### config.mk
export PLATFORM = asap7
export DESIGN_NAME = vram_arbiter
export DESIGN_NICKNAME = d
export VERILOG_FILES = /design/src/rtl/vram_arbiter.sv
export SDC_FILE = /design/constraint.sdc
export NUM_CORES = 1
export LEC_CHECK = 0
export BUFFER_PORTS_ARGS = -buffer_cell BUFx4_ASAP7_75t_R
export CAP_MARGIN = 20
export CORE_MARGIN = 1
export CORE_UTILIZATION = 45
export CORNER = TC
export DETAILED_ROUTE_END_ITERATION = 8
export PLACE_DENSITY = 0.89
export SLEW_MARGIN = 10
export SYNTH_ARGS = -nofsm -noshare
export SYNTH_HDL_FRONTEND = slang
export SYNTH_SLANG_ARGS = --single-unit
### constraint.sdc
# times in ps, capacitances in fF
create_clock -name clk -period 320 [get_ports clk]
set_input_delay 0 -clock clk [delete_from_list [all_inputs] [get_ports clk]]
set_output_delay 0 -clock clk [all_outputs]
set_load 1 [all_outputs]
### src/rtl/vram_arbiter.sv
// vram_arbiter: shares one single-port 16-bit synchronous VRAM between display
// scanout (absolute priority, fixed 1-cycle read latency) and a CPU req/ack port.
// The CPU port handles halfword and, when enabled, two-beat word accesses. A
// saturating stall counter records cycles the display blocked the CPU.
// Optional feature macro: VRAM_WORD_ACCESS_EN enables two-beat 32-bit accesses.
// Without it, cpu_word and cpu_be[3:2] are ignored and every access is one beat.
module vram_arbiter #(
    parameter int ADDR_W  = 16,
    parameter int STALL_W = 16
) (
    input  logic               clk,
    input  logic               rst_n,
    input  logic               disp_req,
    input  logic [ADDR_W-1:0]  disp_addr,
    output logic [15:0]        disp_rdata,
    input  logic               cpu_req,
    input  logic               cpu_we,
    input  logic               cpu_word,
    input  logic [ADDR_W-1:0]  cpu_addr,
    input  logic [3:0]         cpu_be,
    input  logic [31:0]        cpu_wdata,
    output logic [31:0]        cpu_rdata,
    output logic               cpu_ack,
    input  logic               stall_clr,
    output logic [STALL_W-1:0] stall_cnt,
    output logic [ADDR_W-1:0]  vram_addr,
    output logic               vram_we,
    output logic [1:0]         vram_be,
    output logic [15:0]        vram_wdata,
    input  logic [15:0]        vram_rdata
);

    typedef enum logic [1:0] {
        ST_IDLE = 2'd0,
        ST_HI   = 2'd1,
        ST_FIN  = 2'd2,
        ST_ACK  = 2'd3
    } state_t;

    state_t               state_r;
    state_t               state_nxt_s;
    logic                 word_s;
    logic                 word_r;
    logic                 hi_first_r;
    logic [15:0]          rdata_lo_r;
    logic [31:0]          cpu_rdata_r;
    logic                 cpu_ack_r;
    logic [STALL_W-1:0]   stall_cnt_r;
    logic                 issue0_s;
    logic                 issue1_s;
    logic                 stall_inc_s;
    logic [ADDR_W-1:0]    addr_hi_s;

`ifdef VRAM_WORD_ACCESS_EN
    assign word_s = cpu_word;
`else
    // Word-access inputs have no function in this build.
    logic unused_s;
    assign unused_s = ^{cpu_word, cpu_be[3:2], cpu_wdata[31:16]};
    assign word_s   = 1'b0;
`endif

    // Second beat targets the next halfword; wraps naturally at ADDR_W bits.
    assign addr_hi_s  = cpu_addr + {{(ADDR_W-1){1'b0}}, 1'b1};

    // Scanout data is the raw VRAM output; the display owns its own timing.
    assign disp_rdata = vram_rdata;
    assign cpu_rdata  = cpu_rdata_r;
    assign cpu_ack    = cpu_ack_r;
    assign stall_cnt  = stall_cnt_r;

    // State register.
    always_ff @(posedge clk or negedge rst_n) begin
        if (!rst_n) begin
            state_r <= ST_IDLE;
        end else begin
            state_r <= state_nxt_s;
        end
    end

    // Next-state logic: CPU beats only advance in cycles without a display fetch.
    always_comb begin
        state_nxt_s = state_r;
        case (state_r)
            ST_IDLE: begin
                if (cpu_req && !disp_req) begin
                    state_nxt_s = word_s ? ST_HI : ST_FIN;
                end else begin
                    state_nxt_s = ST_IDLE;
                end
            end
            ST_HI: begin
                if (!disp_req) begin
                    state_nxt_s = ST_FIN;
                end else begin
                    state_nxt_s = ST_HI;
                end
            end
            ST_FIN:  state_nxt_s = ST_ACK;
            ST_ACK:  state_nxt_s = ST_IDLE;
            default: state_nxt_s = ST_IDLE;
        endcase
    end

    // Output logic: beat issue decode, VRAM port mux (display first) and stall qualifier.
    always_comb begin
        issue0_s    = (state_r == ST_IDLE) && cpu_req && !disp_req;
        issue1_s    = (state_r == ST_HI) && !disp_req;
        stall_inc_s = disp_req && (((state_r == ST_IDLE) && cpu_req) || (state_r == ST_HI));
        vram_addr   = {ADDR_W{1'b0}};
        vram_we     = 1'b0;
        vram_be     = 2'b00;
        vram_wdata  = 16'h0000;
        if (disp_req) begin
            vram_addr = disp_addr;
            vram_we   = 1'b0;
            vram_be   = 2'b11;
        end else if (issue0_s) begin
            vram_addr  = cpu_addr;
            vram_we    = cpu_we;
            vram_be    = cpu_be[1:0];
            vram_wdata = cpu_wdata[15:0];
        end else if (issue1_s) begin
            vram_addr  = addr_hi_s;
            vram_we    = cpu_we;
            vram_be    = cpu_be[3:2];
            vram_wdata = cpu_wdata[31:16];
        end else begin
            vram_addr  = {ADDR_W{1'b0}};
            vram_we    = 1'b0;
            vram_be    = 2'b00;
            vram_wdata = 16'h0000;
        end
    end

    // CPU datapath: capture read beats one cycle after issue, then present with the ack pulse.
    always_ff @(posedge clk or negedge rst_n) begin
        if (!rst_n) begin
            word_r      <= 1'b0;
            hi_first_r  <= 1'b0;
            rdata_lo_r  <= 16'h0000;
            cpu_rdata_r <= 32'h0000_0000;
            cpu_ack_r   <= 1'b0;
        end else begin
            cpu_ack_r <= 1'b0;
            if (issue0_s) begin
                word_r     <= word_s;
                hi_first_r <= word_s;
            end else if (state_r == ST_HI) begin
                // Only the first HI cycle holds beat-0 data; later stalled cycles
                // see display data on vram_rdata.
                hi_first_r <= 1'b0;
                if (hi_first_r) begin
                    rdata_lo_r <= vram_rdata;
                end
            end else if (state_r == ST_FIN) begin
                cpu_ack_r   <= 1'b1;
                cpu_rdata_r <= word_r ? {vram_rdata, rdata_lo_r} : {16'h0000, vram_rdata};
            end else begin
                hi_first_r <= 1'b0;
            end
        end
    end

    // Stall counter: saturating, clear has priority over a same-cycle increment.
    always_ff @(posedge clk or negedge rst_n) begin
        if (!rst_n) begin
            stall_cnt_r <= {STALL_W{1'b0}};
        end else if (stall_clr) begin
            stall_cnt_r <= {STALL_W{1'b0}};
        end else if (stall_inc_s && !(&stall_cnt_r)) begin
            stall_cnt_r <= stall_cnt_r + {{(STALL_W-1){1'b0}}, 1'b1};
        end else begin
            stall_cnt_r <= stall_cnt_r;
        end
    end

endmodule

Yosys cells after proc, flatten, opt, wreduce, memory -nomap -nowiden
Index checks and enable logic that the tools add are counted.

Bits in registers: 35. Latch bits: 0. RAM bits: 0. Memory bits (read-only): 0. Input bits: 91. Output and inout bits: 100. Logic and storage cells: 44. Memories kept: 0.

Add/sub/neg operators: 2. Multiply operators: 0. Divide/modulo/power cells: 0. Magnitude comparators: 0. Eq/ne operators: 3. Shift operators: 0. Multiplexer cells: 20. Bitwise operators: 2. Reductions and logical operators: 13.

Operators with widths (count): 2-to-1 mux 16 bit (8); adder 16 x 1 -> 16 bit (second input constant) (2); AND reduction 16 bit (1); 2-to-1 mux 2 bit (5); one-hot mux 2 bit (4 select lines) (1); logical AND 1 bit (6); 2-to-1 mux 1 bit (6); == test 2 bit (second input constant) (2); AND reduction 3 bit (1); == test 2 x 1 -> 1 bit (second input constant) (1); logical NOT 1 bit (2); logical NOT 2 bit (1); NOT 1 bit (2); nonzero test 2 bit (1); logical OR 1 bit (1).

Depth between registers and ports, before layout
Gate-level depths: netlist of run 1.

Word-level depth: 7. Depth in mapped cells: 7. Mapped depth without buffers: 5.

Worst setup path after synthesis of run 1
No wires, ideal clock.

Kind: register -> register. Start: reg stall_cnt_r[6] (netlist: stall_cnt[6]). End: reg stall_cnt_r[0] (netlist: stall_cnt[0]). Library setup time: 18.5 ps. Arrival time: 263.1 ps. Required time: 301.5 ps. Path slack: 38.3 ps. Cell stages (with the launch flop): 6. Buffers on the path: 0. Period minus slack after synthesis: 281.7 ps. Cells stage by stage: DFFASRHQNx1 -> OR5x1 -> OR3x1 -> OAI21x1 -> XNOR2x1 -> AND2x4.

Longest elaborated chain between the ends: 4.

RTL lines: start: declaration (line 48) `logic [STALL_W-1:0] stall_cnt_r;`; start signal: assignment (line 168) `stall_cnt_r <= {STALL_W{1'b0}};`; start signal: assignment (line 170) `stall_cnt_r <= {STALL_W{1'b0}};`; start signal: assignment (line 172) `stall_cnt_r <= stall_cnt_r + {{(STALL_W-1){1'b0}}, 1'b1};`; AND reduction 16 bit (line 171) `end else if (stall_inc_s && !(&stall_cnt_r)) begin`; logical NOT 1 bit (line 171); logical AND 1 bit (line 171); nonzero test 2 bit (no source line).

Every way passes these cells. A chain may end at the register's enable or synchronous reset.

Final worst setup path of run 1
Start: reg state_r[1]. End: out vram_addr[6].

Longest elaborated chain between the ends: 5. Elaborated cells between the ends (all ways): 8. Classes of those cells: eq/ne: 1; mux: 3; reduce/logical: 4.

RTL lines: start: declaration (line 40) `state_t state_r;`; start signal: assignment (line 77) `state_r <= state_nxt_s;`; == test 2 x 1 -> 1 bit / logical NOT 2 bit (equally long branches) (line 108, 107); logical AND 1 bit (on tied branches) (line 108, 107); 2-to-1 mux 16 bit / logical AND 1 bit (equally long branches) (line 123, 107); 2-to-1 mux 16 bit (*) (line 118) `end else if (issue0_s) begin`; 2-to-1 mux 16 bit (*) (line 114) `if (disp_req) begin`; end: declaration (line 26) `output logic [ADDR_W-1:0] vram_addr,`.

Every way passes the cells marked *; elsewhere a longest branch is shown, timed or not.

==> metrics.cfg, run 1 <==
[worst_setup_path]
critPathSlowestCell = DFFASRHQNx1_ASAP7_75t_R
crit_family = flip-flops
worstPathCellList = NAND3x1, OA211x2, AND4x1, XOR2x2, AO22x1, BUFx4
critical_path.max_stage_delay_ps = 72
critical_path.reg2reg.endpoint = stall_cnt[0]$_DFFE_PN0P_
cp.required_ps = 320
ff2ff_setup_slack_ps = 18
critPathKind = reg2out
worstPathMaxFanout = 5
critical_path.endpoint_type = output pin
crit_arrival_ps = 309
worstPathBufferInverterCount = 1
critical_path.startpoint_type = flip-flop
r2r-start = stall_cnt[7]$_DFFE_PN0P_
reg2regPathDepth = 5

[power]
comb_power_share_pct = 61.1
power-per-cell-area_mw_per_mm2 = 10300
p_int_uw = 400
max-vdd-ir-drop_uv = 3610
clockPowerShare_pct = 12.3
switching_part_of_the_total_pct = 35.9
seqPwrFrac_pct = 26.6
p_sw_uw = 224
p_leak_uw = 0.0530

[place]
port-buffer-count = 173
placed_cells = 553
globalplace.congestion = 0.534
dp_hpwl_um = 905

[floorplan]
design.core.area_sq_um = 81.3
initial_core_util_pct = 46.5
die_height_um = 11.2
io_pins = 191
chipWidth_um = 11.2
fp-row-count = 33
die_area_sq_um = 125

[cts]
cts.sink_count = 35
worst_skew_pair.late_latency_ps = 53
cts.htree.levels = 2
clock_tree_from_tritoncts = done
cts-root-to-sink-buffers = 2
clockRootBuffer = BUFx2_ASAP7_75t_R
cts_made_buffers = 5
clk_pin_slew_worst_paths_ps = 34

[yosys]
yosys-top-cells-area = DFFASRHQNx1_ASAP7_75t_R, AO22x1_ASAP7_75t_R, BUFx2_ASAP7_75t_R, AO21x1_ASAP7_75t_R, AND3x1_ASAP7_75t_R
post-synth-top-area-fraction_pct = 35.1
postSynthRegisterBits = 35
synth.largest_area_cell = DFFASRHQNx1_ASAP7_75t_R
ys_dominant_reg_cell = DFFASRHQNx1_ASAP7_75t_R
synth_common_cells = BUFx2_ASAP7_75t_R, INVx1_ASAP7_75t_R, DFFASRHQNx1_ASAP7_75t_R
post_synth_inst_count = 302
synthesis.yosys.warnings = 1
post_synth_num_cell_types = 33
synth-async-reset-ratio_pct = 100
mapped_area_sq_um = 37.8
syn_avg_cell_area_sq_um = 0.125
seq_area_frac_synth_pct = 35.1

[timing]
final-hold-violation-count = 0
skew_ps = 6.12
relSlewSlack_pct = 50.5
finalSetupTns_ps = 0
finalMaxSlewViolations = 0
worst_pin_slew_ps = 158
fin_hold_ws_ps = 3.44
timing.fmax_mhz = 3240
final-setup-viol-count = 0
post_route_fraction_of_the_period_consumed_by_the_critical_path_pct = 96.5
finalWorstPathRequiredPeriod_ps = 309

[routing]
antenna_violating_nets_post_route = 0
m3_layer_wire_length_in_the_routed_design_um = 539
dr.first_iter.drc_count = 74
vias = 3766
avgRoutedWirePerCell_um = 1.91
routedLengthm2_um = 341
viasPerCell = 6.32
drt_pre_antenna_iters = 4
drcViolationCount = 0
postRouteWirelength_mm = 1.14
m4_wl_post_dr_um = 157

[finish]
nets = 621
layout.cells.non_filler = 596
area.growth.synth_to_final_pct = 59.8
number_of_diodes_added_for_antenna_fixing = 0
fillerInstances = 407
post_route_cells_drive_above_1_share_pct = 51.3
finalCoreUtilization_pct = 74.3

[global_routing]
pin_count_of_the_biggest_net_entering_global_routing = 36
globalRouteTotalUtil_pct = 10.9
grt_pass1_wl_mm = 1.76
grt.overflow.total = 0
grt_pass1_vias = 3623

[hold_path]
worstHoldStart = vram_rdata[4]
hp-class = in2reg
whs_endpoint = cpu_rdata[4]$_DFFE_PN0P_
hold_depth = 4

[status]
status = complete, no violations

[flow_run]
maxCapViolCount = 0

[metrics by stage]
step / power [uW] / area, sq um / setup WS [ps]
finish: 625 / 60.4 / 11.2
global placement: 527 / 56.9 / 31.4
CTS: 619 / 59.9 / 4.58
global route: 646 / 60.4 / -0.160
detailed placement: 532 / 56.9 / 28.4
floorplan: 381 / 40.0 / 38.3
[worst max-delay path by stage]
stage | startpoint | to | slack [ps] | depth (start not counted)
after floorplan | stall_cnt[6]$_DFFE_PN0P_ | stall_cnt[0]$_DFFE_PN0P_ | 38 | 5
after global placement | stall_cnt[7]$_DFFE_PN0P_ | stall_cnt[0]$_DFFE_PN0P_ | 31 | 5
after detailed placement | stall_cnt[7]$_DFFE_PN0P_ | stall_cnt[0]$_DFFE_PN0P_ | 28 | 5
after CTS | state_r[1]$_DFF_PN0_ | vram_addr[10] | 5 | 6
after global routing | state_r[1]$_DFF_PN0_ | vram_addr[6] | -0.2 | 6
final | state_r[1]$_DFF_PN0_ | vram_addr[6] | 11 | 6
[routing by layer]
metal	track usage, %	share of wire, %	vias to the layer above
M7	0	0	-
M6	0	0	0
M5	5.12	8.7	0
M4	4.19	14	105
M3	22.2	47	314
M2	21.7	30	1933
M1	-	-	1414
[power groups by stage]
stage	clock network, uW	logic [uW]	registers [uW]
after global routing	79.6	398	168
after detailed placement	0	357	176
after floorplan	0	211	169
after CTS	75.5	377	166
after global placement	0	352	175
final	76.6	382	166
[area by class of cell]
class,instances,area [sq um],share of cell area (%)
sequential,35,13.3,22.0
multi-input combinational,176,19.3,32.0
clock buffer,6,0.569,0.941
timing repair buffer,217,21.1,34.9
tap,66,1.92,3.18
clock inverter,1,0.102,0.169
inverter,44,1.94,3.21
tie,51,2.23,3.69
[layout by cell type (no fill, tap or decap), drive strengths merged, types with 9 or more instances in the layout]
cell	synthesis	routed
DFFASRHQN	35	35
AO21	30	30
OA211	9	9
INV	44	45
AND3	27	27
AO22	24	24
AND2	11	11
BUF	45	223
TIELO	1	16
TIEHI	1	35
[sequential cells by signal, indices dropped and copies added, names as in the netlist]
signal,cells
stall_cnt,16
state_r,2
cpu_rdata,16
cpu_ack,1
[worst min-delay path, delay by kind of cell]
kind                   cells  cell delay [ps]
AND/OR/NAND/NOR            1               16
buffers and inverters      2               39
AO/OA/AOI/OAI              1               18
[cells by family (layout without fill, tap and decap cells)]
kind of cell / Yosys count / count (layout) / share of synthesized area (%)
buffers and inverters: 89 / 268 / 13.9
AOI/OAI and AO/OA: 86 / 86 / 25.3
and+or+nand+nor: 76 / 76 / 19.5
DFF: 35 / 35 / 35.1
xor gates and xnor gates: 14 / 14 / 6.01
other: 2 / 51 / 0.231
[repair_timing]
item / 4_1_cts / 5_1_grt
setup buffers: 3 / 3
setup endpoints to repair: 7 / 21
hold buffers: 28 / 2
resized for setup: 0 / 3
hold endpoints to repair: 54 / 2
pin swaps: 0 / 2
No activity file was read; power rests on OpenSTA's default activity.
==> run 2: changes to the inputs <==
Settings changed: CORE_MARGIN 1 to 1.5, SLEW_MARGIN 10 to unset.
==> run 2 against run 1 <==
Sequential share of layout area shrank 0.37 points. Routed wire length up 11%. Sequential power barely moved. Cell count up 2.2%. Cell area increased by 1.7%. Register-to-register slack gained 2 ps. Die area increased by 19%. Maximum frequency fell by 1.1%. Power grew 1.9%. First-iteration DRC count increased by 9.5%. Hold slack better by 1.2 ps. Via count is 4.3% higher. Critical path type unchanged. Largest power group unchanged.
==> metrics.cfg, run 2 (same netlist as run 1, synthesis figures left out) <==
[floorplan]
io_pins = 191  ; unchanged
initial_core_util_pct = 46.5  ; unchanged
die_area_sq_um = 148  ; +19%
chipWidth_um = 12.2  ; +9.0%
die_height_um = 12.2  ; +9.0%
design.core.area_sq_um = 81.3  ; unchanged
fp-row-count = 33  ; unchanged

[worst_setup_path]
crit_arrival_ps = 312  ; +4 ps
critical_path.startpoint_type = flip-flop
critical_path.endpoint_type = output pin
critPathKind = reg2out
worstPathMaxFanout = 4  ; -1
cp.required_ps = 320  ; about the same

[timing]
skew_ps = 5.38  ; -0.736 ps
post_route_fraction_of_the_period_consumed_by_the_critical_path_pct = 97.6  ; +1.1 points
finalWorstPathRequiredPeriod_ps = 312  ; +3.50 ps
final-hold-violation-count = 0  ; unchanged
unrepaired_setup_endpoints_after_global_routing = true
finalSetupTns_ps = 0  ; unchanged
timing.fmax_mhz = 3200  ; -1.1%
relSlewSlack_pct = 53.3  ; +2.8 points
finalMaxSlewViolations = 0  ; unchanged
final-setup-viol-count = 0  ; unchanged
worst_pin_slew_ps = 149  ; -8.81 ps

[routing]
dr.first_iter.drc_count = 81  ; +9.5%
viasPerCell = 6.45  ; +2.0%
drt_pre_antenna_iters = 4  ; unchanged
drcViolationCount = 0  ; unchanged
postRouteWirelength_mm = 1.27  ; +11%
antenna_violating_nets_post_route = 0  ; unchanged
avgRoutedWirePerCell_um = 2.08  ; +9.0%
vias = 3927  ; +4.3%

[power]
comb_power_share_pct = 61.8  ; +0.7 points
max-vdd-ir-drop_uv = 3000  ; -17%
switching_part_of_the_total_pct = 36.2  ; +0.29 points
p_int_uw = 406  ; +1.5%
p_total_uw = 637  ; +1.9%
p_sw_uw = 231  ; +2.8%
seqPwrFrac_pct = 26.1  ; -0.5 points
clockPowerShare_pct = 12.1  ; -0.2 points
power-per-cell-area_mw_per_mm2 = 10400  ; +0.20%
p_leak_uw = 0.0544  ; +2.7%

[place]
port-buffer-count = 173  ; unchanged
dp_hpwl_mm = 1.00  ; +11%
placed_area_sq_um = 57.0  ; +0.15%
globalplace.congestion = 0.545  ; +2.0%

[global_routing]
grt.overflow.total = 0  ; unchanged
grt_pass1_wl_mm = 1.92  ; +9.3%
globalRouteTotalUtil_pct = 9.90  ; -0.99 points
grt_pass1_vias = 3738  ; +3.2%
pin_count_of_the_biggest_net_entering_global_routing = 36  ; unchanged

[finish]
nets = 633  ; +1.9%
mostFrequentLayoutCells = BUFx4_ASAP7_75t_R, INVx1_ASAP7_75t_R, BUFx2_ASAP7_75t_R, DFFASRHQNx1_ASAP7_75t_R, TIEHIx1_ASAP7_75t_R
finalCoreUtilization_pct = 75.6  ; +1.3 points
most_frequent_standard_cell_in_the_layout_excluding_fill_and_tap_cells = BUFx4_ASAP7_75t_R
area.growth.synth_to_final_pct = 62.6
number_of_diodes_added_for_antenna_fixing = 0  ; unchanged
post_route_cells_drive_above_1_share_pct = 52.5  ; +1.2 points
final_design_area_no_fill_sq_um = 61.5  ; +1.7%

[cts]
worst_skew_pair.late_latency_ps = 53  ; about the same
clock_tree_from_tritoncts = done
cts-root-to-sink-buffers = 2  ; unchanged
cts.sink_count = 35  ; unchanged
clockRootBuffer = BUFx2_ASAP7_75t_R
cts.htree.levels = 2  ; unchanged
clk_pin_slew_worst_paths_ps = 37  ; +3 ps
cts_made_buffers = 5  ; unchanged

[flow_run]
maxCapViolCount = 0  ; unchanged

[status]
status = complete, no violations

[hold_path]
hp-class = in2async

==> run 2: cell count changes in the layout (fill, tap and decap cells not counted) <==
cell	delta
BUFx2_ASAP7_75t_R	+6
BUFx3_ASAP7_75t_R	+5
BUFx4_ASAP7_75t_R	-2
BUFx4f_ASAP7_75t_R	+2
BUFx10_ASAP7_75t_R	-1
BUFx8_ASAP7_75t_R	+1
INVx3_ASAP7_75t_R	+1
INVx5_ASAP7_75t_R	-1
INVx6_ASAP7_75t_R	+1
OR2x2_ASAP7_75t_R	+1
==> run 2: layout make-up <==
class	instances	area (sq um)
tie	51	2.23
fill	407	19.8
timing repair buffer	228	22.0
clock inverter	2	0.190
tap	66	1.92
clock buffer	6	0.539
multi-input combinational	177	19.4
inverter	44	1.94
sequential	35	13.3
==> run 2: path summary, 6_finish.rpt <==
check | end | slack [ps] | start | cells after the start
max reg2reg | stall_cnt[0]$_DFFE_PN0P_ | 20 | stall_cnt[7]$_DFFE_PN0P_ | 5
min reg2reg | cpu_rdata[13]$_DFFE_PN0P_ | 68 | cpu_rdata[13]$_DFFE_PN0P_ | 2
min | cpu_rdata[9]$_DFFE_PN0P_ | 5 | rst_n | 3
min in group clk | stall_cnt[11]$_DFFE_PN0P_ | 11 | cpu_req | 4
max in group asynchronous | stall_cnt[2]$_DFFE_PN0P_ | 279 | rst_n | 3
max | vram_addr[5] | 8 | state_r[0]$_DFF_PN0_ | 6
==> run 2: per-layer routing <==
metal | GRT usage (%) | up-vias | wire [um]
M5 | 4.93 | 0 | 114
M6 | 0 | 0 | 0
M1 | - | 1440 | -
M3 | 19.6 | 358 | 583
M4 | 3.45 | 109 | 160
M2 | 20.5 | 2020 | 409
M7 | 0 | - | 0
==> run 2: per-stage QoR <==
stage / worst slack (ps) / hold slack (ps) / std cells
2_1_floorplan: 38.3 / -21.2 / 351
3_3_place_gp: 31.7 / 18.8 / 554
3_5_place_dp: 27.5 / 18.6 / 554
4_1_cts: 1.13 / 0.745 / 600
5_1_grt: -1.02 / 7.33 / 609
6_report: 7.67 / 4.63 / 609
==> run 2: critical path: stages, from the launching register on <==
cell,delay (ps)
DFFASRHQNx1_ASAP7_75t_R,75
NAND3x1_ASAP7_75t_R,37
OA211x2_ASAP7_75t_R,41
AND3x1_ASAP7_75t_R,28
XOR2x2_ASAP7_75t_R,27
AO22x1_ASAP7_75t_R,24
BUFx4_ASAP7_75t_R,26
==> run 2: repair_timing <==
action | CTS | global route
pin swaps | 0 | 6
setup endpoints to repair | 8 | 22
endpoints found under the hold margin | 54 | 1
setup buffers | 3 | 7
hold buffers | 35 | 1
resized for setup | 1 | 4
cloned | 0 | 1
==> run 2: power by group through the flow <==
| stage | registers [uW] | clock network [uW] | logic (uW) |
|---|---|---|---|
| finish | 166 | 76.9 | 394 |
| global placement | 174 | 0 | 357 |
| floorplan | 169 | 0 | 211 |
| global route | 168 | 80.7 | 412 |
| detailed placement | 175 | 0 | 361 |
| CTS | 167 | 77.8 | 383 |
==> run 3: changes to the inputs <==
Settings changed: ABC_CLOCK_PERIOD_IN_PS set to 320, PLACE_DENSITY 0.89 to 0.83.
==> run 3 against run 2 <==
Non-clock buffer count down 6. Flip-flop and latch count is the same. Die area unchanged. Clock-buffer cell count did not move. Cell area down 0.71%. Critical path depth is the same. Combinational power fell by 3%. Via count is 5.6% lower. Utilization fell by 0.54 points.
==> metrics.cfg, run 3 (same netlist as run 1, synthesis figures left out) <==
[timing]
worst_pin_slew_ps = 156  ; +6.13 ps
skew_ps = 5.47  ; +0.0863 ps
fin_hold_ws_ps = 0.120  ; -4.51 ps
final-setup-viol-count = 0  ; unchanged
final-hold-violation-count = 0  ; unchanged
finalSetupTns_ps = 0  ; unchanged
finalWorstPathRequiredPeriod_ps = 311  ; -1.23 ps
post_route_fraction_of_the_period_consumed_by_the_critical_path_pct = 97.2  ; -0.39 points
timing.fmax_mhz = 3210  ; +0.40%
relSlewSlack_pct = 51.4  ; -1.9 points
finalMaxSlewViolations = 0  ; unchanged
unrepaired_setup_endpoints_after_global_routing = true

[global_routing]
grt.overflow.total = 0  ; unchanged
pin_count_of_the_biggest_net_entering_global_routing = 36  ; unchanged
grt_pass1_wl_mm = 1.85  ; -3.4%
grt_pass1_vias = 3596  ; -3.8%
globalRouteTotalUtil_pct = 9.58  ; -0.32 points

[flow_run]
maxCapViolCount = 0  ; unchanged

[cts]
cts_made_buffers = 5  ; unchanged
cts.sink_count = 35  ; unchanged
cts.htree.levels = 2  ; unchanged
clock_tree_from_tritoncts = done
worst_skew_pair.late_latency_ps = 53  ; about the same
clk_pin_slew_worst_paths_ps = 36  ; about the same
cts-root-to-sink-buffers = 2  ; unchanged
clockRootBuffer = BUFx2_ASAP7_75t_R

[power]
p_int_uw = 400  ; -1.4%
comb_power_share_pct = 61.1  ; -0.7 points
power-per-cell-area_mw_per_mm2 = 10300  ; -0.72%
max-vdd-ir-drop_uv = 3700  ; +23%
seqPwrFrac_pct = 26.6  ; +0.5 points
p_sw_uw = 227  ; -1.4%
p_leak_uw = 0.0537  ; -1.4%
switching_part_of_the_total_pct = 36.2  ; about the same
clockPowerShare_pct = 12.3  ; +0.2 points

[worst_setup_path]
critical_path.startpoint_type = flip-flop
critical_path.endpoint_type = output pin
worstPathBufferInverterCount = 1  ; unchanged
worstPathCellList = NAND3x1, OA211x2, AND4x1, XOR2x2, AO22x1, BUFx4f
crit_arrival_ps = 311  ; about the same
critical_path.reg2reg.endpoint = stall_cnt[0]$_DFFE_PN0P_
r2r-start = stall_cnt[7]$_DFFE_PN0P_
critPathSlowestCell = DFFASRHQNx1_ASAP7_75t_R
worstPathMaxFanout = 4  ; unchanged
reg2regPathDepth = 5  ; unchanged
critPathKind = reg2out
ff2ff_setup_slack_ps = 23  ; +3 ps
cp.required_ps = 320  ; about the same
critical_path.max_stage_delay_ps = 82  ; +7 ps
crit_family = flip-flops

[finish]
area.growth.synth_to_final_pct = 61.4
number_of_diodes_added_for_antenna_fixing = 0  ; unchanged
nets = 626  ; -1.1%
fillerInstances = 423  ; +3.9%
post_route_cells_drive_above_1_share_pct = 52.1  ; -0.43 points
most_frequent_standard_cell_in_the_layout_excluding_fill_and_tap_cells = BUFx4_ASAP7_75t_R
mostFrequentLayoutCells = BUFx4_ASAP7_75t_R, INVx1_ASAP7_75t_R, BUFx2_ASAP7_75t_R, DFFASRHQNx1_ASAP7_75t_R, TIEHIx1_ASAP7_75t_R

[floorplan]
die_height_um = 12.2  ; unchanged
fp-row-count = 33  ; unchanged
design.core.area_sq_um = 81.3  ; unchanged
chipWidth_um = 12.2  ; unchanged
io_pins = 191  ; unchanged
die_area_sq_um = 148  ; unchanged
initial_core_util_pct = 46.5  ; unchanged

[routing]
postRouteWirelength_mm = 1.21  ; -4.3%
drt_pre_antenna_iters = 4  ; unchanged
drcViolationCount = 0  ; unchanged
vias = 3709  ; -5.6%
viasPerCell = 6.16  ; -4.5%
dr.first_iter.drc_count = 68  ; -16%
antenna_violating_nets_post_route = 0  ; unchanged
avgRoutedWirePerCell_um = 2.01  ; -3.2%

[place]
port-buffer-count = 173  ; unchanged
dp_hpwl_um = 975  ; -2.6%
globalplace.congestion = 0.548  ; +0.72%

[status]
status = complete, no violations

[hold_path]
hp-class = in2async

-- run 3: layout make-up --
type | count | area (sq um) | area share [%]
Clock buffer | 6 | 0.539 | 0.884
Tap cell | 66 | 1.92 | 3.15
Inverter | 44 | 1.94 | 3.18
Tie cell | 51 | 2.23 | 3.65
Clock inverter | 2 | 0.190 | 0.310
Timing Repair Buffer | 222 | 21.5 | 35.3
Multi-Input combinational cell | 176 | 19.4 | 31.8
Sequential cell | 35 | 13.3 | 21.7
-- run 3: repair_timing --
action / 4_1_cts / 5_1_grt
hold buffers: 29 / 6
pin swaps: 3 / 4
resized for setup: 3 / 4
hold endpoints to repair: 54 / 6
setup endpoints to repair: 14 / 6
setup buffers: 5 / 1
-- run 3: metrics by stage --
step	util [%]	std cells	setup slack (ps)	cell area [sq um]	total power, uW
2_1_floorplan	-	351	38.3	40.0	381
3_3_place_gp	70.0	553	31.8	56.9	530
3_5_place_dp	70.0	553	27.7	56.9	533
4_1_cts	74.2	595	0.545	60.3	624
5_1_grt	75.1	602	-1.48	61.0	651
6_report	75.1	602	8.90	61.0	628
-- run 3: worst max-delay path by stage --
stage	from	depth (start not counted)	to
3_5_place_dp	stall_cnt[7]$_DFFE_PN0P_	5	stall_cnt[0]$_DFFE_PN0P_
6_report	state_r[0]$_DFF_PN0_	6	vram_addr[6]
2_1_floorplan	stall_cnt[6]$_DFFE_PN0P_	5	stall_cnt[0]$_DFFE_PN0P_
4_1_cts	state_r[0]$_DFF_PN0_	6	vram_addr[13]
3_3_place_gp	stall_cnt[7]$_DFFE_PN0P_	5	stall_cnt[0]$_DFFE_PN0P_
5_1_grt	state_r[0]$_DFF_PN0_	6	vram_addr[5]
-- run 3: layer usage --
layer / routed length, um / vias up / track usage (%)
M4: 140 / 102 / 3.77
M7: 0 / - / 0
M1: - / 1426 / -
M5: 107 / 0 / 4.38
M3: 559 / 299 / 19.3
M6: 0 / 0 / 0
M2: 404 / 1882 / 19.4
-- run 3: power groups by stage --
stage | clock network [uW] | registers [uW] | logic (uW)
after global placement | 0 | 175 | 355
after floorplan | 0 | 169 | 211
after global routing | 81.1 | 169 | 401
after CTS | 77.8 | 167 | 379
after detailed placement | 0 | 176 | 357
final | 77.4 | 167 | 383
-- run 3: tightest hold or removal path: cells and delay by family --
family	cells	cell delay [ps]
buffers and inverters	3	97
